The PDK used here is ASAP7 with modified .lib files: the timing, capacitance and power values were changed, while the .lef, .gds and wire RC files are unchanged. All results below are for the modified .lib, and differ from what the original PDK gives.

--- src/rtl/flash_burst_reader.sv ---
// Avalon-MM burst read master: streams a flash word range into a first-word-fall-through FIFO.
// Build option FLASH_READER_LOOP_EN: replay the latched range until abort (done never pulses).
module flash_burst_reader #(
  parameter int DATA_W     = 32,
  parameter int ADDR_W     = 23,
  parameter int BURST_LEN  = 8,
  parameter int FIFO_DEPTH = 16
) (
  input  logic                       reader_clk,
  input  logic                       reader_rst_n,
  input  logic                       start,
  input  logic [ADDR_W-1:0]          start_addr,
  input  logic [ADDR_W-1:0]          word_count,
  input  logic                       abort,
  output logic                       flash_mem_read,
  output logic [ADDR_W-1:0]          flash_mem_address,
  output logic [$clog2(BURST_LEN):0] flash_mem_burstcount,
  input  logic                       flash_mem_waitrequest,
  input  logic                       flash_mem_readdatavalid,
  input  logic [DATA_W-1:0]          flash_mem_readdata,
  output logic [DATA_W-1:0]          out_data,
  output logic                       out_valid,
  input  logic                       out_ready,
  output logic                       busy,
  output logic                       done
);
  localparam int BC_W  = $clog2(BURST_LEN) + 1;
  localparam int PTR_W = (FIFO_DEPTH > 1) ? $clog2(FIFO_DEPTH) : 1;
  localparam int CNT_W = $clog2(FIFO_DEPTH) + 1;

  typedef enum logic [2:0] {S_IDLE, S_REQ, S_WAIT, S_DRAIN, S_ABORT} state_t;

  state_t             state_q, state_d;
  logic               read_q, read_d;
  logic [ADDR_W-1:0]  addr_q, addr_d;
  logic [ADDR_W-1:0]  rem_q, rem_d;
  logic [BC_W-1:0]    blen_q, blen_d;
  logic [BC_W-1:0]    beats_q, beats_d;
  logic               busy_q, busy_d;
  logic               done_q, done_d;
  logic [PTR_W-1:0]   wr_ptr_q, wr_ptr_d, rd_ptr_q, rd_ptr_d;
  logic [CNT_W-1:0]   count_q, count_d;
  logic [DATA_W-1:0]  mem_q [FIFO_DEPTH];
`ifdef FLASH_READER_LOOP_EN
  logic [ADDR_W-1:0]  loop_addr_q, loop_addr_d;
  logic [ADDR_W-1:0]  loop_cnt_q, loop_cnt_d;
`endif

  logic               push_c, pop_c, flush_c, last_beat_c;
  logic [ADDR_W-1:0]  blen_c;
  logic [CNT_W-1:0]   free_c;

  function automatic logic [PTR_W-1:0] ptr_inc(input logic [PTR_W-1:0] p);
    return (p == PTR_W'(FIFO_DEPTH - 1)) ? '0 : p + PTR_W'(1);
  endfunction

  assign out_valid            = (count_q != '0);
  assign out_data             = out_valid ? mem_q[rd_ptr_q] : '0;
  assign flash_mem_read       = read_q;
  assign flash_mem_address    = addr_q;
  assign flash_mem_burstcount = blen_q;
  assign busy                 = busy_q;
  assign done                 = done_q;

  always_comb begin
    state_d = state_q;
    read_d  = read_q;
    addr_d  = addr_q;
    rem_d   = rem_q;
    blen_d  = blen_q;
    beats_d = beats_q;
    busy_d  = busy_q;
    done_d  = 1'b0;
`ifdef FLASH_READER_LOOP_EN
    loop_addr_d = loop_addr_q;
    loop_cnt_d  = loop_cnt_q;
`endif
    push_c      = 1'b0;
    flush_c     = 1'b0;
    pop_c       = out_valid && out_ready;
    blen_c      = (rem_q < ADDR_W'(BURST_LEN)) ? rem_q : ADDR_W'(BURST_LEN);
    // In REQ nothing is outstanding, so the credit is simply the free FIFO space.
    free_c      = CNT_W'(FIFO_DEPTH) - count_q;
    last_beat_c = flash_mem_readdatavalid && ((beats_q + BC_W'(1)) == blen_q);

    case (state_q)
      S_IDLE: begin
        if (!abort && start) begin
`ifdef FLASH_READER_LOOP_EN
          loop_addr_d = start_addr;
          loop_cnt_d  = word_count;
`endif
          if (word_count == '0) begin
            done_d = 1'b1;
          end else begin
            addr_d  = start_addr;
            rem_d   = word_count;
            busy_d  = 1'b1;
            state_d = S_REQ;
          end
        end
      end
      S_REQ: begin
        if (read_q && !flash_mem_waitrequest) begin
          read_d  = 1'b0;
          addr_d  = addr_q + ADDR_W'(blen_q);
          rem_d   = rem_q - ADDR_W'(blen_q);
          beats_d = '0;
          if (abort) begin
            flush_c = 1'b1;
            state_d = S_ABORT;
          end else begin
            state_d = S_WAIT;
          end
        end else if (abort) begin
          read_d  = 1'b0;
          flush_c = 1'b1;
          busy_d  = 1'b0;
          state_d = S_IDLE;
        end else if (!read_q && (free_c >= CNT_W'(blen_c))) begin
          read_d = 1'b1;
          blen_d = BC_W'(blen_c);
        end
      end
      S_WAIT: begin
        if (flash_mem_readdatavalid) begin
          beats_d = beats_q + BC_W'(1);
          push_c  = !abort;
        end
        if (abort) begin
          flush_c = 1'b1;
          if (last_beat_c) begin
            busy_d  = 1'b0;
            state_d = S_IDLE;
          end else begin
            state_d = S_ABORT;
          end
        end else if (last_beat_c) begin
          if (rem_q != '0) begin
            state_d = S_REQ;
          end else begin
`ifdef FLASH_READER_LOOP_EN
            addr_d  = loop_addr_q;
            rem_d   = loop_cnt_q;
            state_d = S_REQ;
`else
            state_d = S_DRAIN;
`endif
          end
        end
      end
      S_ABORT: begin
        // The in-flight burst cannot be cancelled; swallow its remaining beats.
        flush_c = 1'b1;
        if (flash_mem_readdatavalid) beats_d = beats_q + BC_W'(1);
        if (last_beat_c) begin
          busy_d  = 1'b0;
          state_d = S_IDLE;
        end
      end
      S_DRAIN: begin
        if (abort) begin
          flush_c = 1'b1;
          busy_d  = 1'b0;
          state_d = S_IDLE;
        end else if (count_q == '0) begin
          done_d  = 1'b1;
          busy_d  = 1'b0;
          state_d = S_IDLE;
        end
      end
      default: state_d = S_IDLE;
    endcase

    wr_ptr_d = wr_ptr_q;
    rd_ptr_d = rd_ptr_q;
    count_d  = count_q;
    if (flush_c) begin
      wr_ptr_d = '0;
      rd_ptr_d = '0;
      count_d  = '0;
    end else begin
      if (push_c) wr_ptr_d = ptr_inc(wr_ptr_q);
      if (pop_c)  rd_ptr_d = ptr_inc(rd_ptr_q);
      count_d = count_q + CNT_W'(push_c) - CNT_W'(pop_c);
    end
  end

  always_ff @(posedge reader_clk or negedge reader_rst_n) begin
    if (!reader_rst_n) begin
      state_q  <= S_IDLE;
      read_q   <= 1'b0;
      addr_q   <= '0;
      rem_q    <= '0;
      blen_q   <= '0;
      beats_q  <= '0;
      busy_q   <= 1'b0;
      done_q   <= 1'b0;
      wr_ptr_q <= '0;
      rd_ptr_q <= '0;
      count_q  <= '0;
`ifdef FLASH_READER_LOOP_EN
      loop_addr_q <= '0;
      loop_cnt_q  <= '0;
`endif
    end else begin
      state_q  <= state_d;
      read_q   <= read_d;
      addr_q   <= addr_d;
      rem_q    <= rem_d;
      blen_q   <= blen_d;
      beats_q  <= beats_d;
      busy_q   <= busy_d;
      done_q   <= done_d;
      wr_ptr_q <= wr_ptr_d;
      rd_ptr_q <= rd_ptr_d;
      count_q  <= count_d;
`ifdef FLASH_READER_LOOP_EN
      loop_addr_q <= loop_addr_d;
      loop_cnt_q  <= loop_cnt_d;
`endif
    end
  end

  always_ff @(posedge reader_clk) begin
    if (push_c) mem_q[wr_ptr_q] <= flash_mem_readdata;
  end

  // The credit check in REQ makes a push into a full FIFO impossible.
  a_no_overflow: assert property (@(posedge reader_clk) disable iff (!reader_rst_n)
    !(push_c && !pop_c && (count_q == CNT_W'(FIFO_DEPTH))));

endmodule

--- config.mk ---
export PLATFORM = asap7
export DESIGN_NAME = flash_burst_reader
export DESIGN_NICKNAME = d
export VERILOG_FILES = /design/src/rtl/flash_burst_reader.sv
export SDC_FILE = /design/constraint.sdc
export NUM_CORES = 1
export LEC_CHECK = 0
export BUFFER_PORTS_ARGS = -buffer_cell BUFx2_ASAP7_75t_R
export CAP_MARGIN = 20
export CORE_MARGIN = 0.5
export CORE_UTILIZATION = 35
export CORNER = WC
export DETAILED_ROUTE_END_ITERATION = 12
export SLEW_MARGIN = 20
export SYNTH_ARGS = -nofsm -noshare
export SYNTH_HDL_FRONTEND = slang
export SYNTH_SLANG_ARGS = --single-unit
export TNS_END_PERCENT = 30
export WC_NLDM_LIB_FILES = /design/modified/asap7sc7p5t_AO_RVT_SS_nldm_211120.lib /design/modified/asap7sc7p5t_INVBUF_RVT_SS_nldm_220122.lib /design/modified/asap7sc7p5t_OA_RVT_SS_nldm_211120.lib /design/modified/asap7sc7p5t_SIMPLE_RVT_SS_nldm_211120.lib /design/modified/asap7sc7p5t_SEQ_RVT_SS_nldm_220123.lib
--- constraint.sdc ---
# times in ps, capacitances in fF
create_clock -name reader_clk -period 1400 [get_ports reader_clk]
set_input_delay 210 -clock reader_clk [delete_from_list [all_inputs] [get_ports reader_clk]]
set_output_delay 210 -clock reader_clk [all_outputs]
set_load 5 [all_outputs]
--- asap7_excerpts/config.mk ---
# Excerpt of asap7/config.mk
# A value set with ?= is a default, which the design's own settings replace.
export DONT_USE_CELLS          = *x1p*_ASAP7* *xp*_ASAP7*
export DONT_USE_CELLS          += SDF* ICG*
export IO_PLACER_H             ?= M4
export IO_PLACER_V             ?= M5
export PLACE_DENSITY ?= 0.60
export MIN_ROUTING_LAYER       ?= M2
export MIN_CLK_ROUTING_LAYER   ?= M4
export MAX_ROUTING_LAYER       ?= M7
--- asap7_excerpts/tech.lef ---
# Excerpt of asap7/lef/asap7_tech_1x_201209.lef
LAYER M2
  TYPE ROUTING ;
  DIRECTION HORIZONTAL ;
  WIDTH 0.018 ;
  PITCH 0.045 0.036 ;
END M2
LAYER M3
  TYPE ROUTING ;
  DIRECTION VERTICAL ;
  PITCH 0.036 ;
  WIDTH 0.018 ;
END M3
LAYER M4
  TYPE ROUTING ;
  DIRECTION HORIZONTAL ;
  PITCH 0.048 ;
  WIDTH 0.024 ;
END M4
LAYER M5
  TYPE ROUTING ;
  DIRECTION VERTICAL ;
  PITCH 0.048 ;
  WIDTH 0.024 ;
END M5
LAYER M6
  TYPE ROUTING ;
  DIRECTION HORIZONTAL ;
  PITCH 0.064 ;
  WIDTH 0.032 ;
END M6
LAYER M7
  TYPE ROUTING ;
  DIRECTION VERTICAL ;
  PITCH 0.064 ;
  WIDTH 0.032 ;
  TYPE ROUTING ;
  DIRECTION VERTICAL ;
END M7
# Excerpt of asap7/lef/asap7sc7p5t_28_R_1x_220121a.lef
SITE asap7sc7p5t
  CLASS CORE ;
  SIZE 0.054 BY 0.270 ;
END asap7sc7p5t
--- asap7_excerpts/setRC.tcl ---
# Excerpt of asap7/setRC.tcl
# Resistance in kohm and capacitance in fF, per um of wire. Final timing uses extracted values instead.
set_layer_rc -layer M2 -resistance 4.62311E-02 -capacitance 1.84542E-01
set_layer_rc -layer M3 -resistance 3.63251E-02 -capacitance 1.53955E-01
set_layer_rc -layer M4 -resistance 2.03083E-02 -capacitance 1.89434E-01
set_layer_rc -layer M5 -resistance 1.93005E-02 -capacitance 1.71593E-01
set_layer_rc -layer M6 -resistance 1.18619E-02 -capacitance 1.76146E-01
set_layer_rc -layer M7 -resistance 1.25311E-02 -capacitance 1.47030E-01
set_wire_rc -signal -resistance 3.23151E-02 -capacitance 1.73323E-01
set_wire_rc -clock -resistance 5.13971E-02 -capacitance 1.44549E-01
--- asap7_excerpts/modified/cells.lib ---
/* Modified .lib (not the original ASAP7 values) */
/* An excerpt, not the whole library; the values are the modified ones that the flow read. Cells:
   for some kinds of gate, the type with the most instances after synthesis of the first run. It
   also covers part of the worst setup path after synthesis of the first run. Some of that path's
   arcs have their delay table, with only the index points near the path's slews and loads. Of an
   arc's conditions, only those that set its delay on the path are kept. The other tables are
   samples, cut to their first index points. Units and nominal conditions, the same in each file,
   are given once. Other cells, attributes and tables are omitted. */
/* /design/modified/asap7sc7p5t_AO_RVT_SS_nldm_211120.lib (modified) */
library (asap7sc7p5t_AO_RVT_SS_nldm_211120) {
  delay_model : table_lookup;
  capacitive_load_unit (1,ff);
  leakage_power_unit : "1pW";
  time_unit : "1ps";
  voltage_unit : "1V";
  nom_voltage : 0.63;
  lu_table_template (delay_template_7x7_x1) {
    variable_1 : input_net_transition;
    variable_2 : total_output_net_capacitance;
  }
  power_lut_template (power_template_7x7_x1) {
    variable_1 : input_transition_time;
    variable_2 : total_output_net_capacitance;
  }
  cell (AO21x1_ASAP7_75t_R) {
    area : 0.08748;
    leakage_power () {
      value : 2329.53;
    }
    pin (Y) {
      direction : output;
      function : "(A1 * A2) + (B)";
      timing () {
        related_pin : "A1";
        timing_sense : positive_unate;
        timing_type : combinational;
        cell_rise (delay_template_7x7_x1) {
          index_1 ("5, 10, 20");
          index_2 ("0.72, 1.44, 2.88");
          values ( \
            "30.9083, 37.4854, 49.6029", \
            "32.49, 39.071, 51.1867", \
            "35.5491, 42.0872, 54.207" \
          );
        }
      }
      internal_power () {
        related_pin : "B";
        when : "(!A1 * !A2)";
        rise_power (power_template_7x7_x1) {
          index_1 ("5, 10");
          index_2 ("0.72, 1.44");
          values ( \
            "0.0586229, 0.060546", \
            "0.0569247, 0.0589223" \
          );
        }
      }
    }
    pin (A1) {
      direction : input;
      capacitance : 0.473346;
      rise_capacitance : 0.473346;
      fall_capacitance : 0.466495;
    }
    pin (A2) {
      direction : input;
      capacitance : 0.485992;
      rise_capacitance : 0.485773;
      fall_capacitance : 0.485992;
    }
    pin (B) {
      direction : input;
      capacitance : 0.48681;
      rise_capacitance : 0.483314;
      fall_capacitance : 0.48681;
    }
  }
}
/* /design/modified/asap7sc7p5t_INVBUF_RVT_SS_nldm_220122.lib (modified) */
library (asap7sc7p5t_INVBUF_RVT_SS_nldm_211120) {
  lu_table_template (delay_template_7x7_x1) {
    variable_1 : input_net_transition;
    variable_2 : total_output_net_capacitance;
  }
  cell (BUFx2_ASAP7_75t_R) {
    area : 0.0729;
    leakage_power () {
      value : 2432.81;
    }
    pin (Y) {
      direction : output;
      function : "A";
      timing () {
        related_pin : "A";
        timing_sense : positive_unate;
        timing_type : combinational;
        cell_fall (delay_template_7x7_x1) {
          index_1 ("40, 80, 160");
          index_2 ("2.88, 5.76");
          values ( \
            "74.1115, 87.1737", \
            "93.0447, 106.61", \
            "118.012, 132.288" \
          );
        }
      }
    }
    pin (A) {
      direction : input;
      capacitance : 0.54702;
      rise_capacitance : 0.54702;
      fall_capacitance : 0.546885;
    }
  }
  cell (INVx1_ASAP7_75t_R) {
    area : 0.04374;
    leakage_power () {
      value : 1103.17;
    }
    pin (Y) {
      direction : output;
      function : "!A";
      timing () {
        related_pin : "A";
        timing_sense : negative_unate;
        timing_type : combinational;
        cell_fall (delay_template_7x7_x1) {
          index_1 ("80, 160, 320");
          index_2 ("0.72, 1.44, 2.88, 5.76, 11.52");
          values ( \
            "39.4861, 52.5755, 71.7653, 99.9907, 145.655", \
            "53.4334, 71.5078, 97.9506, 138.016, 195.266", \
            "71.5202, 96.9848, 134.138, 190.109, 271.157" \
          );
        }
      }
    }
    pin (A) {
      direction : input;
      capacitance : 0.752396;
      rise_capacitance : 0.752396;
      fall_capacitance : 0.751546;
    }
  }
}
/* /design/modified/asap7sc7p5t_OA_RVT_SS_nldm_211120.lib (modified) */
library (asap7sc7p5t_OA_RVT_SS_nldm_211120) {
  lu_table_template (delay_template_7x7_x1) {
    variable_1 : input_net_transition;
    variable_2 : total_output_net_capacitance;
  }
  cell (OA211x2_ASAP7_75t_R) {
    area : 0.11664;
    leakage_power () {
      value : 3411.97;
    }
    pin (Y) {
      direction : output;
      function : "(A1 * B * C) + (A2 * B * C)";
    }
    pin (A1) {
      direction : input;
      capacitance : 0.425367;
      rise_capacitance : 0.423051;
      fall_capacitance : 0.425367;
    }
    pin (A2) {
      direction : input;
      capacitance : 0.452519;
      rise_capacitance : 0.452519;
      fall_capacitance : 0.452096;
    }
    pin (B) {
      direction : input;
      capacitance : 0.343045;
      rise_capacitance : 0.343045;
      fall_capacitance : 0.338339;
    }
    pin (C) {
      direction : input;
      capacitance : 0.352647;
      rise_capacitance : 0.352647;
      fall_capacitance : 0.346173;
    }
  }
  cell (OA21x2_ASAP7_75t_R) {
    area : 0.10206;
    pin (Y) {
      direction : output;
      function : "(A1 * B) + (A2 * B)";
      timing () {
        related_pin : "A2";
        timing_sense : positive_unate;
        timing_type : combinational;
        cell_fall (delay_template_7x7_x1) {
          index_1 ("10, 20, 40");
          index_2 ("1.44, 2.88");
          values ( \
            "61.5189, 70.2013", \
            "66.0054, 74.6961", \
            "76.1767, 84.8238" \
          );
        }
      }
    }
    pin (A1) {
      direction : input;
      capacitance : 0.482225;
      rise_capacitance : 0.477831;
      fall_capacitance : 0.482225;
    }
    pin (A2) {
      direction : input;
      capacitance : 0.510349;
      rise_capacitance : 0.510349;
      fall_capacitance : 0.509616;
    }
    pin (B) {
      direction : input;
      capacitance : 0.499712;
      rise_capacitance : 0.499712;
      fall_capacitance : 0.494014;
    }
  }
  cell (OAI22x1_ASAP7_75t_R) {
    area : 0.1458;
    pin (Y) {
      direction : output;
      function : "(!A1 * !A2) + (!B1 * !B2)";
      timing () {
        related_pin : "A2";
        timing_sense : negative_unate;
        timing_type : combinational;
        when : "(!A1 * B1 * !B2)";
        cell_rise (delay_template_7x7_x1) {
          index_1 ("10, 20, 40");
          index_2 ("0.72, 1.44");
          values ( \
            "27.5804, 35.7067", \
            "32.3692, 40.3365", \
            "40.9729, 50.5049" \
          );
        }
      }
    }
    pin (A1) {
      direction : input;
      capacitance : 0.927191;
      rise_capacitance : 0.919788;
      fall_capacitance : 0.927191;
    }
    pin (A2) {
      direction : input;
      capacitance : 1.0573;
      rise_capacitance : 1.0573;
      fall_capacitance : 1.05541;
    }
    pin (B1) {
      direction : input;
      capacitance : 0.846164;
      rise_capacitance : 0.846164;
      fall_capacitance : 0.843806;
    }
    pin (B2) {
      direction : input;
      capacitance : 0.976162;
      rise_capacitance : 0.976162;
      fall_capacitance : 0.965784;
    }
  }
}
/* /design/modified/asap7sc7p5t_SIMPLE_RVT_SS_nldm_211120.lib (modified) */
library (asap7sc7p5t_SIMPLE_RVT_SS_nldm_211120) {
  lu_table_template (delay_template_7x7_x1) {
    variable_1 : input_net_transition;
    variable_2 : total_output_net_capacitance;
  }
  power_lut_template (power_template_7x7_x1) {
    variable_1 : input_transition_time;
    variable_2 : total_output_net_capacitance;
  }
  cell (AND2x2_ASAP7_75t_R) {
    area : 0.08748;
    pin (Y) {
      direction : output;
      function : "(A * B)";
      timing () {
        related_pin : "A";
        timing_sense : positive_unate;
        timing_type : combinational;
        cell_fall (delay_template_7x7_x1) {
          index_1 ("80, 160");
          index_2 ("1.44, 2.88");
          values ( \
            "89.8263, 98.0245", \
            "116.739, 125.738" \
          );
        }
      }
    }
    pin (A) {
      direction : input;
      capacitance : 0.519095;
      rise_capacitance : 0.519095;
      fall_capacitance : 0.507099;
    }
    pin (B) {
      direction : input;
      capacitance : 0.56885;
      rise_capacitance : 0.56827;
      fall_capacitance : 0.56885;
    }
  }
  cell (AND3x1_ASAP7_75t_R) {
    area : 0.08748;
    leakage_power () {
      value : 1402.25;
    }
    pin (Y) {
      direction : output;
      function : "(A * B * C)";
    }
    pin (A) {
      direction : input;
      capacitance : 0.636455;
      rise_capacitance : 0.634573;
      fall_capacitance : 0.636455;
    }
    pin (B) {
      direction : input;
      capacitance : 0.592914;
      rise_capacitance : 0.592914;
      fall_capacitance : 0.582301;
    }
    pin (C) {
      direction : input;
      capacitance : 0.591998;
      rise_capacitance : 0.591998;
      fall_capacitance : 0.579334;
    }
  }
  cell (FAx1_ASAP7_75t_R) {
    area : 0.20412;
    leakage_power () {
      value : 3420.14;
    }
    pin (CON) {
      direction : output;
      function : "(!A * !B) + (!A * !CI) + (!B * !CI)";
      timing () {
        related_pin : "CI";
        timing_sense : negative_unate;
        timing_type : combinational;
        when : "(!A * B)";
        cell_rise (delay_template_7x7_x1) {
          index_1 ("10, 20, 40");
          index_2 ("0.72, 1.44, 2.88");
          values ( \
            "39.8616, 52.8043, 78.05", \
            "43.5375, 56.4898, 81.8622", \
            "51.8962, 64.6551, 90.2852" \
          );
        }
      }
    }
    pin (SN) {
      direction : output;
      function : "(A * B * !CI) + (A * !B * CI) + (!A * B * CI) + (!A * !B * !CI)";
    }
    pin (A) {
      direction : input;
      capacitance : 2.30355;
      rise_capacitance : 2.30355;
      fall_capacitance : 2.29902;
    }
    pin (B) {
      direction : input;
      capacitance : 2.52048;
      rise_capacitance : 2.51909;
      fall_capacitance : 2.52048;
    }
    pin (CI) {
      direction : input;
      capacitance : 1.91266;
      rise_capacitance : 1.90636;
      fall_capacitance : 1.91266;
    }
  }
  cell (NAND2x1_ASAP7_75t_R) {
    area : 0.08748;
    leakage_power () {
      value : 999.502;
    }
    pin (Y) {
      direction : output;
      function : "(!A) + (!B)";
      timing () {
        related_pin : "A";
        timing_sense : negative_unate;
        timing_type : combinational;
        cell_rise (delay_template_7x7_x1) {
          index_1 ("5, 10, 20");
          index_2 ("0.72, 1.44, 2.88");
          values ( \
            "30.1924, 39.766, 58.5098", \
            "33.5088, 43.1646, 61.9862", \
            "40.6444, 50.2416, 69.0638" \
          );
        }
      }
    }
    pin (A) {
      direction : input;
      capacitance : 1.10988;
      rise_capacitance : 1.10988;
      fall_capacitance : 1.0709;
    }
    pin (B) {
      direction : input;
      capacitance : 1.10933;
      rise_capacitance : 1.10922;
      fall_capacitance : 1.10933;
    }
  }
  cell (NOR2x1_ASAP7_75t_R) {
    area : 0.08748;
    leakage_power () {
      value : 1623.04;
    }
    pin (Y) {
      direction : output;
      function : "(!A * !B)";
      timing () {
        related_pin : "A";
        timing_sense : negative_unate;
        timing_type : combinational;
        cell_rise (delay_template_7x7_x1) {
          index_1 ("5, 10");
          index_2 ("0.72, 1.44");
          values ( \
            "20.0804, 26.7765", \
            "22.4306, 29.1764" \
          );
        }
      }
      internal_power () {
        related_pin : "B";
        rise_power (power_template_7x7_x1) {
          index_1 ("5, 10");
          index_2 ("0.72, 1.44, 2.88");
          values ( \
            "0.166529, 0.168952, 0.170283", \
            "0.162064, 0.164971, 0.167403" \
          );
        }
      }
    }
    pin (A) {
      direction : input;
      capacitance : 1.16585;
      rise_capacitance : 1.13223;
      fall_capacitance : 1.16585;
    }
    pin (B) {
      direction : input;
      capacitance : 1.18501;
      rise_capacitance : 1.18501;
      fall_capacitance : 1.18287;
    }
  }
  cell (OR3x1_ASAP7_75t_R) {
    area : 0.08748;
    leakage_power () {
      value : 1454.11;
    }
    pin (Y) {
      direction : output;
      function : "(A) + (B) + (C)";
      timing () {
        related_pin : "A";
        timing_sense : positive_unate;
        timing_type : combinational;
        cell_rise (delay_template_7x7_x1) {
          index_1 ("5, 10");
          index_2 ("0.72, 1.44, 2.88");
          values ( \
            "25.026, 31.366, 43.5148", \
            "27.2948, 33.666, 45.8719" \
          );
        }
      }
    }
    pin (A) {
      direction : input;
      capacitance : 0.560163;
      rise_capacitance : 0.560163;
      fall_capacitance : 0.559408;
    }
    pin (B) {
      direction : input;
      capacitance : 0.521121;
      rise_capacitance : 0.514395;
      fall_capacitance : 0.521121;
    }
    pin (C) {
      direction : input;
      capacitance : 0.521652;
      rise_capacitance : 0.51254;
      fall_capacitance : 0.521652;
    }
  }
  cell (TIEHIx1_ASAP7_75t_R) {
    area : 0.04374;
    leakage_power () {
      value : 1.73792;
    }
    pin (H) {
      direction : output;
      function : "1";
    }
  }
  cell (XNOR2x2_ASAP7_75t_R) {
    area : 0.16038;
    leakage_power () {
      value : 3771.95;
    }
    pin (Y) {
      direction : output;
      function : "(A * B) + (!A * !B)";
      timing () {
        related_pin : "A";
        timing_sense : positive_unate;
        timing_type : combinational;
        when : "B";
        cell_rise (delay_template_7x7_x1) {
          index_1 ("5, 10");
          index_2 ("1.44, 2.88");
          values ( \
            "38.9933, 46.1896", \
            "40.6116, 47.8104" \
          );
        }
      }
    }
    pin (A) {
      direction : input;
      capacitance : 0.938279;
      rise_capacitance : 0.937432;
      fall_capacitance : 0.938279;
    }
    pin (B) {
      direction : input;
      capacitance : 0.893143;
      rise_capacitance : 0.893143;
      fall_capacitance : 0.804594;
    }
  }
}
/* /design/modified/asap7sc7p5t_SEQ_RVT_SS_nldm_220123.lib (modified) */
library (asap7sc7p5t_SEQ_RVT_SS_nldm_220123) {
  lu_table_template (delay_template_7x7) {
    variable_1 : input_net_transition;
    variable_2 : total_output_net_capacitance;
  }
  power_lut_template (passive_power_template_7x1) {
    variable_1 : input_transition_time;
  }
  cell (DFFASRHQNx1_ASAP7_75t_R) {
    area : 0.37908;
    pin (QN) {
      direction : output;
      function : "IQN";
      timing () {
        related_pin : "CLK";
        timing_sense : non_unate;
        timing_type : rising_edge;
        cell_rise (delay_template_7x7) {
          index_1 ("5, 10");
          index_2 ("0.72, 1.44");
          values ( \
            "133.478, 147.869", \
            "136.738, 151.156" \
          );
        }
      }
    }
    pin (CLK) {
      direction : input;
      capacitance : 0.468701;
      rise_capacitance : 0.468701;
      fall_capacitance : 0.468068;
    }
    pin (D) {
      direction : input;
      capacitance : 0.570036;
      rise_capacitance : 0.570036;
      fall_capacitance : 0.563428;
    }
    pin (RESETN) {
      direction : input;
      capacitance : 0.760347;
      rise_capacitance : 0.760347;
      fall_capacitance : 0.757151;
    }
    pin (SETN) {
      direction : input;
      capacitance : 1.10852;
      rise_capacitance : 1.10852;
      fall_capacitance : 1.10797;
    }
    ff (IQN,IQNN) {
      clear : "!SETN";
      clocked_on : "CLK";
      next_state : "!D";
      preset : "!RESETN";
    }
  }
  cell (DFFHQNx1_ASAP7_75t_R) {
    area : 0.2916;
    leakage_power () {
      value : 3242.69;
    }
    pin (QN) {
      direction : output;
      function : "IQN";
    }
    pin (CLK) {
      direction : input;
      capacitance : 0.482369;
      rise_capacitance : 0.482292;
      fall_capacitance : 0.482369;
      internal_power () {
        when : "(!D * !QN)";
        fall_power (passive_power_template_7x1) {
          index_1 ("5, 10, 20");
          values ( \
            "0.352016, 0.350375, 0.34718" \
          );
        }
      }
    }
    pin (D) {
      direction : input;
      capacitance : 0.566704;
      rise_capacitance : 0.566704;
      fall_capacitance : 0.56015;
    }
    ff (IQN,IQNN) {
      clocked_on : "CLK";
      next_state : "!D";
    }
  }
}
The following results are with the modified .lib, not the original.
# Use of the excerpt's cells after synthesis of the first run
# cell_type n area_um2
set synth_cell_usage {}
lappend synth_cell_usage {AO21x1 560 48.989}
lappend synth_cell_usage {DFFHQNx1 512 149.299}
lappend synth_cell_usage {NOR2x1 430 37.616}
lappend synth_cell_usage {INVx1 322 14.084}
lappend synth_cell_usage {NAND2x1 281 24.582}
lappend synth_cell_usage {OA211x2 262 30.560}
lappend synth_cell_usage {BUFx2 232 16.913}
lappend synth_cell_usage {OA21x2 153 15.615}
lappend synth_cell_usage {OR3x1 145 12.685}
lappend synth_cell_usage {AND3x1 103 9.010}
lappend synth_cell_usage {DFFASRHQNx1 73 27.673}
lappend synth_cell_usage {AND2x2 36 3.149}
lappend synth_cell_usage {OAI22x1 15 2.187}
lappend synth_cell_usage {XNOR2x2 12 1.925}
lappend synth_cell_usage {FAx1 5 1.021}
lappend synth_cell_usage {TIEHIx1 1 0.044}
lappend synth_cell_usage {{types not in the excerpt (34)} 240 29.816}
lappend synth_cell_usage {total 3382 425.167}

# Cell delays on the worst setup path before layout of the first run
# Ideal clock, no wire load.
dict set report synth_launch {
  path_type {flip-flop to flip-flop}
  launch_clock_arrival_ps 0.0
}
# cell_type arc edges input_slew_ps fanout output_load_fF cell_delay_ps out_arrival_ps
set synth_path_arcs {}
lappend synth_path_arcs {DFFASRHQNx1 {CLK to QN} {rise to rise} 0.0 1 0.55 126.8 126.8}
lappend synth_path_arcs {BUFx2 {A to Y} {rise to rise} 48.0 7 6.01 90.6 217.4}
lappend synth_path_arcs {INVx1 {A to Y} {rise to fall} 80.4 3 6.14 103.2 320.6}
lappend synth_path_arcs {AND2x2 {A to Y} {fall to fall} 121.2 1 1.91 106.5 427.1}
lappend synth_path_arcs {FAx1 {CI to CON} {fall to rise} 37.6 2 2.66 85.3 512.4}
lappend synth_path_arcs {INVx1 {A to Y} {rise to fall} 181.2 1 1.21 68.7 581.1}
lappend synth_path_arcs {MAJx2 {C to Y} {fall to fall} 79.7 2 1.72 82.6 663.7}
lappend synth_path_arcs {MAJx2 {C to Y} {fall to fall} 37.7 10 5.91 88.4 752.1}
lappend synth_path_arcs {BUFx2 {A to Y} {fall to fall} 60.4 10 5.38 95.3 847.4}
lappend synth_path_arcs {AND3x1 {B to Y} {fall to fall} 57.8 2 1.00 63.0 910.4}
lappend synth_path_arcs {OA21x2 {A2 to Y} {fall to fall} 29.9 1 1.06 68.7 979.2}
lappend synth_path_arcs {OAI22x1 {A2 to Y} {fall to rise} 28.0 1 0.57 34.0 1013.2}
dict set report synth_capture {
  arrival_ps 1013.2
  t_required_ps 1319.8
  setup_slack_ps 306.7
}

The following results are with the modified .lib, not the original.
==> flow_summary.ini, run 1 <==
[die]
dieArea_um2 = 1285
die_h_um = 35.85
design.core.area_um2 = 1202
start_util_pct = 35.38
rows = 128
fp.dieW_um = 35.85
io_pins = 148

[finish]
final_nets = 3540
antenna_cells = 0
multi_input_area_um2 = 208.0
area_growth_pct = 7.081
regArea_um2 = 177.0
layout_commonest_cell = AO21x1
final_cell_mix = AO21x1, DFFHQNx1, NOR2x1, INVx1, NAND2x1
drive_gt1_share_pct = 24.24
nFillCells = 5834
finalInstanceArea_um2 = 455.3

[logic_synthesis]
synthArstFlopShare_pct = 12.48
yosys-top-cells-area = DFFHQNx1, AO21x1, NOR2x1, OA211x2, DFFASRHQNx1
synth.top_cell.area_share_pct = 35.12
syn_avg_cell_area_um2 = 0.1257
yosysWarnings = 1
syn-instance-count = 3382
yosys.area.top_type = DFFHQNx1
ys_seq_area_share_pct = 41.62
ys.flop_type = DFFHQNx1
ys_ff_latch = 585
synth.cell_area_um2 = 425.2
ys_types = 50

[sta]
fin_crit_sh_pct = 99.79
rsz0062_at_grt = true
fin_setup_tns_ps = 0
max_freq_mhz = 715.8
max_slew.worst_pin.slew_ps = 247.5
maxSlewHeadroom_pct = 22.65
worst_slack_ps = 2.874
skew_ps = 24.73
finalHoldViolCount = 0
fin_crit_ps = 1397
finalSetupViolCount = 0
drv_slew = 0

[grt]
grt-ovfl-total = 0
grt_max_degree = 118
grt_pass1_vias = 25340
grt_use_total_pct = 9.014
grt_pass1_wl_um = 14590

[route]
ant_nets = 0
avgViaCountPerCell = 7.848
drtIter0Drc = 706
wirelength_um = 10070
vias = 29820
first_pass_iters = 4
drc = 0
routedWlPerCell_um = 2.650

[placed_design]
port_buffers = 147
gp_congestion = 0.5419
hpwl_um = 5823
place_ws_ps = 136.5
placed_area_um2 = 431.5

[clocking]
clkSinkCount = 585
cts_buffer_depth = 3
cts_buffers = 37
clkLatencyLatePin_ps = 257
clkTransAtPathRegs_ps = 42
cts-root-buf = BUFx8
cts_tree = done
htreeDepth = 2

[setup_path]
critPathCaptureType = output pin
required_ps = 1190
crit_fanout = 56
crit_path_start_kind = register
arrival_ps = 1187
path_class = register to output pin

[power_and_ir_drop]
peakVddDrop_mv = 1.188
p_per_area_nw_per_um2 = 3067
p_leak_nw = 6830

[run_status]
outcome = completed

[min_path]
worstHoldPathType = primary input to register

[run]
maxCapViolCount = 0
==> sequential cells by signal (all words and copies together), names as in the netlist <==
register	cells
count_q	5
state_q	3
flash_mem_read	1
rem_q	23
mem_q	512
rd_ptr_q	4
done	1
wr_ptr_q	4
flash_mem_burstcount	4
busy	1
flash_mem_address	23
beats_q	4
==> cells by family after synthesis <==
group	Yosys count	share of synthesized area (%)
other	1	0.01029
and+or+nand+nor	1058	22.16
buffers and inverters	631	9.544
DFF	585	41.62
adders and majority gates	10	0.3944
AOI/OAI and AO/OA	1079	25.59
xor gates and xnor gates	18	0.6790
==> stage by stage <==
step | hold WS (ps) | utilization (%) | instances | power (mW)
2_1_floorplan | 148.1 | - | 3454 | 0.9543
3_3_place_gp | 155.8 | 35.80 | 3686 | 1.052
3_5_place_dp | 154.2 | 35.90 | 3690 | 1.060
4_1_cts | 4.928 | 37.48 | 3777 | 1.379
5_1_grt | 2.715 | 37.88 | 3799 | 1.445
6_report | 22.79 | 37.88 | 3799 | 1.397
==> synth_stat cells (12+ instances only) <==
cell type / instances
BUFx2: 232
XNOR2x2: 12
DFFASRHQNx1: 73
INVx1: 322
BUFx6f: 20
OA21x2: 153
AOI21x1: 22
AO32x1: 22
OAI21x1: 16
OAI22x1: 15
NOR2x1: 430
OR3x1: 145
AND4x1: 19
AND3x1: 103
OA211x2: 262
AO21x1: 560
BUFx3: 42
DFFHQNx1: 512
NAND2x1: 281
AND2x2: 36
==> area by class of cell <==
cell class                      count  share of cell area (%)
Multi-Input combinational cell   2165                   45.68
Clock inverter                     15                  0.5252
Tap cell                          321                   2.056
Clock buffer                       52                   3.081
Sequential cell                   585                   38.87
Tie cell                           73                  0.7013
Timing Repair Buffer              263                   5.918
Timing Repair inverter              1                 0.01281
Inverter                          324                   3.151
==> worst max-delay path: stages, from the launching register on <==
cell         delay [ps]
DFFASRHQNx1         176
BUFx10               95
BUFx3                79
BUFx12f              83
NAND2x1              91
OA211x2              92
OR3x1                42
AND3x1               76
OA21x2               75
BUFx2                83
==> where the power goes <==
group / switching, mW / leakage (nW) / internal, mW
Sequential: 0.0500 / 1840 / 0.356
Clock: 0.158 / 425 / 0.159
Combinational: 0.373 / 4560 / 0.293
==> per-layer routing <==
metal | vias to the layer above | global-route usage (%) | wire length, µm
M7 | - | 0 | 0
M6 | 0 | 0 | 0
M5 | 4 | 1.617 | 213
M4 | 151 | 2.226 | 948
M3 | 1491 | 17.42 | 4654
M2 | 16790 | 22.73 | 4252
M1 | 11380 | - | -
==> repair_timing <==
item	in CTS	in global routing
hold endpoints to repair	56	0
endpoints found under the setup margin	32	32
hold buffers	14	0
pin swaps	0	2
setup buffers	5	2
gates cloned	1	9
==> path summary, 6_finish.rpt <==
check,from,endpoint,slack [ps],cells past startpoint
worst max-delay path,rd_ptr_q[0],out_data[8],3,9
worst min-delay path,word_count[5],rem_q[5],23,3
worst max register to register,state_q[0],count_q[4],274,10
worst min register to register,rem_q[14],rem_q[14],158,1
max in group asynchronous,reader_rst_n,rem_q[7],1015,6
min in group asynchronous,reader_rst_n,rem_q[15],32,3
(Power assumes the default switching activity.)
==> run 2, diff against run 1 <==
--- a/config.mk
+++ b/config.mk
@@ -7,7 +7,6 @@
 export LEC_CHECK = 0
 export BUFFER_PORTS_ARGS = -buffer_cell BUFx2_ASAP7_75t_R
 export CAP_MARGIN = 20
-export CORE_MARGIN = 0.5
 export CORE_UTILIZATION = 35
 export CORNER = WC
 export DETAILED_ROUTE_END_ITERATION = 12
==> constraint.sdc (replaced) <==
# times in ps, capacitances in fF
create_clock -name reader_clk -period 1370 [get_ports reader_clk]
set_input_delay 205.5 -clock reader_clk [delete_from_list [all_inputs] [get_ports reader_clk]]
set_output_delay 205.5 -clock reader_clk [all_outputs]
set_load 5 [all_outputs]
The following results are with the modified .lib, not the original.
==> run 2 against run 1 <==
  * The flow now finishes with violations (negative setup slack)
  * Non-clock buffer count down 1
  * Register-to-register slack worse by 35 ps
  * Critical path depth down 1
  * Die area rose by 5.7%
  * Sequential share of layout area is 0.20 points higher
  * Largest cell class unchanged
  * Wire length fell by 0.26%
==> flow_summary.ini, run 2 (synthesis results as in run 1) <==
[run_status]
outcome = finished with violations
violations = negative setup slack

[power_and_ir_drop]
clkPwrFrac_pct = 21.4
seqPwrFrac_pct = 30.0
p_leak_nw = 6766
peakVddDrop_mv = 1.280
swShare_pct = 42.59
internal-power_mw = 0.7930
switchingPower_mw = 0.5932
power_frac_comb_pct = 48.5
power.total_mw = 1.393
p_per_area_nw_per_um2 = 3075

[die]
dieArea_um2 = 1358
fp.dieW_um = 36.85
design.core.area_um2 = 1202
start_util_pct = 35.38
rows = 128
io_pins = 148
die_h_um = 36.85

[sta]
finalSetupViolCount = 6
drv_slew = 0
fin_crit_sh_pct = 101.4
skew_ps = 24.28
max_freq_mhz = 720.1
worst_slack_ps = -18.64
rsz0062_at_grt = true
finalHoldViolCount = 0
fin_crit_ps = 1389
maxSlewHeadroom_pct = 21.80
fin_hold_ws_ps = 19.34
max_slew.worst_pin.slew_ps = 250.2

[placed_design]
port_buffers = 147
gp_congestion = 0.5448
hpwl_um = 5880

[clocking]
cts_buffers = 36
cts-root-buf = BUFx8
clkSinkCount = 585
htreeDepth = 2
cts_tree = done
clkLatencyLatePin_ps = 259
cts_buffer_depth = 3
clkTransAtPathRegs_ps = 43

[setup_path]
critPathCaptureType = output pin
crit_path_max_incr_delay_ps = 212
rr_startpoint = state_q[0]
required_ps = 1165
arrival_ps = 1183
crit_path_start_kind = register
path_class = register to output pin
reg2regPathDepth = 6
critPathTopFamily = buffers and inverters
worst-path-buf-inv = 3
crit_slowest_cell = DFFASRHQNx1
crit_path_cell_trace = BUFx10 > BUFx16f > NAND2x1 > OA211x2 > OR3x1 > AND3x1 > OA21x2 > BUFx2
crit_fanout = 77
regToRegSetupSlack_ps = 239
worst_r2r_endpoint = mem_q[13][7]

[min_path]
hold_start = word_count[9]
hold-path-endpoint = rem_q[9]
worstHoldPathType = primary input to register
holdPathStages = 3

[grt]
grt_max_degree = 99
grt-ovfl-total = 0
grt_pass1_vias = 25480
grt_use_total_pct = 8.578
grt_pass1_wl_um = 14770

[finish]
final_nets = 3537
antenna_cells = 0
fin_util_pct = 37.69
drive_gt1_share_pct = 24.73
largest_reg_flops = 512
final_cell_mix = AO21x1, DFFHQNx1, NOR2x1, INVx1, OA211x2
largest_register = mem_q
area_growth_pct = 6.529
layout_commonest_cell = AO21x1
nFillCells = 5806

[route]
drtIter0Drc = 679
first_pass_iters = 4
ant_nets = 0
avgViaCountPerCell = 7.827
vias = 29710
drc = 0
wirelength_um = 10040
routedWlPerCell_um = 2.646

[run]
maxCapViolCount = 0
## run 2: changes by cell type in the layout (fill, tap and decap cells not counted), moves of 3 or more
cell and change:
BUFx2 +8, BUFx3 -12, NAND2x1 -20, BUFx6f +6
NAND2x2 +20, BUFx4f +3, BUFx24 -4, BUFx10 -4
BUFx16f -4, BUFx5 +4
## run 2: power groups by stage
| stage | clock network, mW | registers [mW] | logic (mW) |
|---|---|---|---|
| 2_1_floorplan | 0 | 0.421 | 0.554 |
| 3_3_place_gp | 0 | 0.431 | 0.648 |
| 3_5_place_dp | 0 | 0.431 | 0.652 |
| 4_1_cts | 0.302 | 0.418 | 0.669 |
| 5_1_grt | 0.315 | 0.422 | 0.707 |
| 6_report | 0.299 | 0.418 | 0.676 |
## run 2: per-stage QoR
| step | cells | instance area, µm² | setup WS (ps) | setup TNS [ps] |
|---|---|---|---|---|
| after detailed placement | 3695 | 431.6 | 223.6 | 0 |
| after CTS | 3781 | 449.5 | -2.754 | -2.754 |
| final | 3795 | 452.9 | -18.64 | -69.89 |
| after global placement | 3683 | 430.2 | 227.6 | 0 |
| after floorplan | 3454 | 428.3 | 276.7 | 0 |
| after global routing | 3795 | 452.9 | -40.49 | -617.2 |
## run 2: worst max path at each step
| stage | start | cells after the start | slack (ps) | end |
|---|---|---|---|---|
| finish | rd_ptr_q[0] | 8 | -19 | out_data[9] |
| CTS | rd_ptr_q[0] | 8 | -3 | out_data[6] |
| global placement | rd_ptr_q[0] | 8 | 228 | out_data[12] |
| detailed placement | rd_ptr_q[0] | 8 | 224 | out_data[6] |
| floorplan | flash_mem_burstcount[0] | 11 | 277 | rem_q[13] |
| global route | rd_ptr_q[0] | 8 | -40 | out_data[6] |
## run 2: area by class of cell
class,count,area (µm²),area share [%]
tap,321,9.360,2.067
clock buffer,49,12.23,2.701
sequential,585,177.0,39.07
clock inverter,16,2.041,0.4507
tie,73,3.193,0.7050
multi-input combinational,2165,209.2,46.18
timing repair buffer,262,25.62,5.656
inverter,324,14.36,3.171
## run 2: metal layers
metal	GRT usage [%]	up-vias	wire length [µm]
M7	0	-	0
M1	-	11370	-
M3	16.60	1419	4643
M5	1.201	0	181
M2	21.48	16790	4255
M4	2.614	121	963
M6	0	0	0
## run 2: repair_timing
item,4_1_cts,5_1_grt
cloned,4,1
hold buffers,13,1
endpoints found under the hold margin,54,1
setup buffers,4,2
endpoints found under the setup margin,31,32
pin swaps,4,7
## run 2: tightest hold or removal path: cells and delay by family
kind / cells / cell delay [ps]
AOI/OAI and AO/OA: 2 / 79
buffers and inverters: 1 / 43
==> run 3, diff against run 2 <==
--- a/config.mk
+++ b/config.mk
@@ -5,6 +5,7 @@
 export SDC_FILE = /design/constraint.sdc
 export NUM_CORES = 1
 export LEC_CHECK = 0
+export ABC_AREA = 1
 export BUFFER_PORTS_ARGS = -buffer_cell BUFx2_ASAP7_75t_R
 export CAP_MARGIN = 20
 export CORE_UTILIZATION = 35
The following results are with the modified .lib, not the original.
==> run 3 against run 2 <==
  * The run now ends clean
  * Sequential share of layout area grew 1.7 points
  * Clock skew grew 5.4 ps
  * Critical endpoint is now out_data[10]
  * Largest cell class unchanged
  * Cell count shrank 7.5%
  * Global-route usage shrank 0.13 points
==> flow_summary.ini, run 3 <==
[grt]
grt-ovfl-total = 0
grt_pass1_wl_um = 14080
grt_pass1_vias = 24530
grt_max_degree = 96
grt_use_total_pct = 8.449

[die]
rows = 126
dieArea_um2 = 1311
die_h_um = 36.21
fp.dieW_um = 36.21
design.core.area_um2 = 1163
start_util_pct = 35.22
io_pins = 148

[setup_path]
rr_startpoint = rem_q[0]
crit_path_max_incr_delay_ps = 225
worst_r2r_endpoint = rem_q[9]
regToRegSetupSlack_ps = 178
crit_slowest_cell = DFFASRHQNx1
path_class = register to output pin
critPathTopFamily = buffers and inverters
crit_fanout = 12
critPathCaptureType = output pin
reg2regPathDepth = 11
required_ps = 1165
crit_path_start_kind = register
arrival_ps = 1139
cpMostUsedCell = OA21x2
worst-path-buf-inv = 4
crit_path_cell_trace = BUFx3 > NOR2x2 > INVx4 > BUFx10 > OA21x2 > OA21x2 > AO221x1 > AOI21x1 > BUFx2

[placed_design]
hpwl_um = 5445
port_buffers = 147
placed_area_um2 = 413.0
place_ws_ps = 182.5
dp.cells = 3402
gp_congestion = 0.5528

[logic_synthesis]
synth.cell_area_um2 = 409.6
syn-instance-count = 3075
yosysMostFrequentCell = AO21x1
ys_ff_latch = 585
ys.flop_type = DFFHQNx1
ys_seq_area_share_pct = 43.21
yosys-top-cells-area = DFFHQNx1, AO21x1, NOR2x1, DFFASRHQNx1, OA21x2
synth.top_cell.area_share_pct = 36.45
ys_types = 43
yosys.area.top_type = DFFHQNx1
syn_avg_cell_area_um2 = 0.1332
synth_commonest_cells = AO21x1, NOR2x1, DFFHQNx1
synthArstFlopShare_pct = 12.48
yosysWarnings = 1

[finish]
fin_util_pct = 37.34
area_growth_pct = 6.030
drive_gt1_share_pct = 20.26
fin_cells = 3509
final_cell_mix = AO21x1, NOR2x1, DFFHQNx1, OA21x2, BUFx2
layout_commonest_cell = AO21x1
nFillCells = 5544
finalInstanceArea_um2 = 434.3
largest_register = mem_q
antenna_cells = 0
largest_reg_flops = 512
final_nets = 3257

[sta]
finalSetupViolCount = 0
fin_setup_tns_ps = 0
max_slew.worst_pin.slew_ps = 249.5
max_freq_mhz = 743.6
finalHoldViolCount = 0
fin_crit_ps = 1345
worst_slack_ps = 25.23
maxSlewHeadroom_pct = 22.03
skew_ps = 29.69
fin_crit_sh_pct = 98.16
drv_slew = 0
rsz0062_at_grt = true

[clocking]
cts_buffer_depth = 3
clkSinkCount = 585
cts_tree = done
htreeDepth = 2
clkTransAtPathRegs_ps = 43
cts_buffers = 35
clkLatencyLatePin_ps = 260
cts-root-buf = BUFx8

[route]
first_pass_iters = 4
ant_nets = 0
wl_m3_um = 4612
m2_length_um = 4096
drtIter0Drc = 693
routedWlPerCell_um = 2.752
wirelength_um = 9657
drc = 0
wl_m4_um = 713
vias = 27800
avgViaCountPerCell = 7.924

[min_path]
hold-path-endpoint = flash_mem_address[2]
holdPathStages = 3
hold_start = start_addr[2]
worstHoldPathType = primary input to register

[power_and_ir_drop]
p_per_area_nw_per_um2 = 3002
peakVddDrop_mv = 1.056
p_leak_nw = 6930

[run]
maxCapViolCount = 0

[run_status]
outcome = completed
[run 3: changes by cell type in the layout (fill, tap and decap cells not counted), moves of 58 or more]
cell / before / now
AO21x1: 560 / 839
NAND2x1: 254 / 25
OA211x2: 262 / 54
INVx1: 319 / 118
NOR2x1: 430 / 595
OR3x1: 145 / 62
AND3x1: 103 / 40
AOI21x1: 22 / 80
[run 3: metal layers]
layer | part of all wire (%) | track usage, % | vias up
M7 | 0 | 0 | -
M3 | 48 | 17.05 | 1248
M4 | 7.4 | 1.619 | 175
M1 | - | - | 10580
M5 | 2.4 | 1.459 | 0
M2 | 42 | 20.90 | 15800
M6 | 0 | 0 | 0
[run 3: logic make-up (layout without fill, tap and decap cells)]
kind of cell,after synthesis,after routing,synth area share (%)
simple gates,787,787,17.19
flops,585,585,43.21
compound gates,1284,1284,30.42
other cells,1,73,0.01068
buf+inv,399,445,8.380
fa+ha+maj,5,5,0.2492
xor+xnor,14,14,0.5482
[run 3: how the worst max path moves through the flow]
stage                           start           end  cells past startpoint
final                     rd_ptr_q[0]  out_data[10]                      9
after global routing      rd_ptr_q[0]  out_data[10]                      8
after CTS                 rd_ptr_q[0]   out_data[8]                      7
after detailed placement  rd_ptr_q[0]   out_data[8]                      9
after global placement    rd_ptr_q[0]   out_data[8]                      9
after floorplan            count_q[2]    count_q[4]                     12
[run 3: metrics by stage]
step	total power [mW]	hold slack [ps]
global route	1.354	0.5153
finish	1.304	19.90
global placement	0.9847	153.1
detailed placement	0.9866	154.8
floorplan	0.8777	147.3
CTS	1.288	0.2854
[run 3: final cells by class]
| class | count | area [µm²] | share of cell area [%] |
|---|---|---|---|
| multi-input cells | 2090 | 198.3 | 45.67 |
| clock inverters | 14 | 1.137 | 0.2619 |
| flip-flops and latches | 585 | 177.0 | 40.75 |
| repair inverters | 4 | 0.2624 | 0.06043 |
| tie cells | 73 | 3.193 | 0.7353 |
| clock buffers | 49 | 12.92 | 2.975 |
| repair buffers | 248 | 26.11 | 6.013 |
| well taps | 316 | 9.215 | 2.122 |
| inverters | 130 | 6.109 | 1.407 |
[run 3: timing repair]
action / CTS / global route
endpoints found under the hold margin: 52 / 2
hold buffers: 15 / 2
pin swaps: 0 / 3
cloned: 2 / 8
endpoints found under the setup margin: 32 / 32
setup buffers: 7 / 0
[run 3: power breakdown]
group          internal (mW)  switching [mW]
combinational          0.238           0.345
clock                  0.149           0.154
sequential             0.365          0.0463
[run 3: worst min-delay path, delay by kind of cell]
| kind | cells | cell delay (ps) |
|---|---|---|
| compound gates | 2 | 79 |
| buf+inv | 1 | 40 |
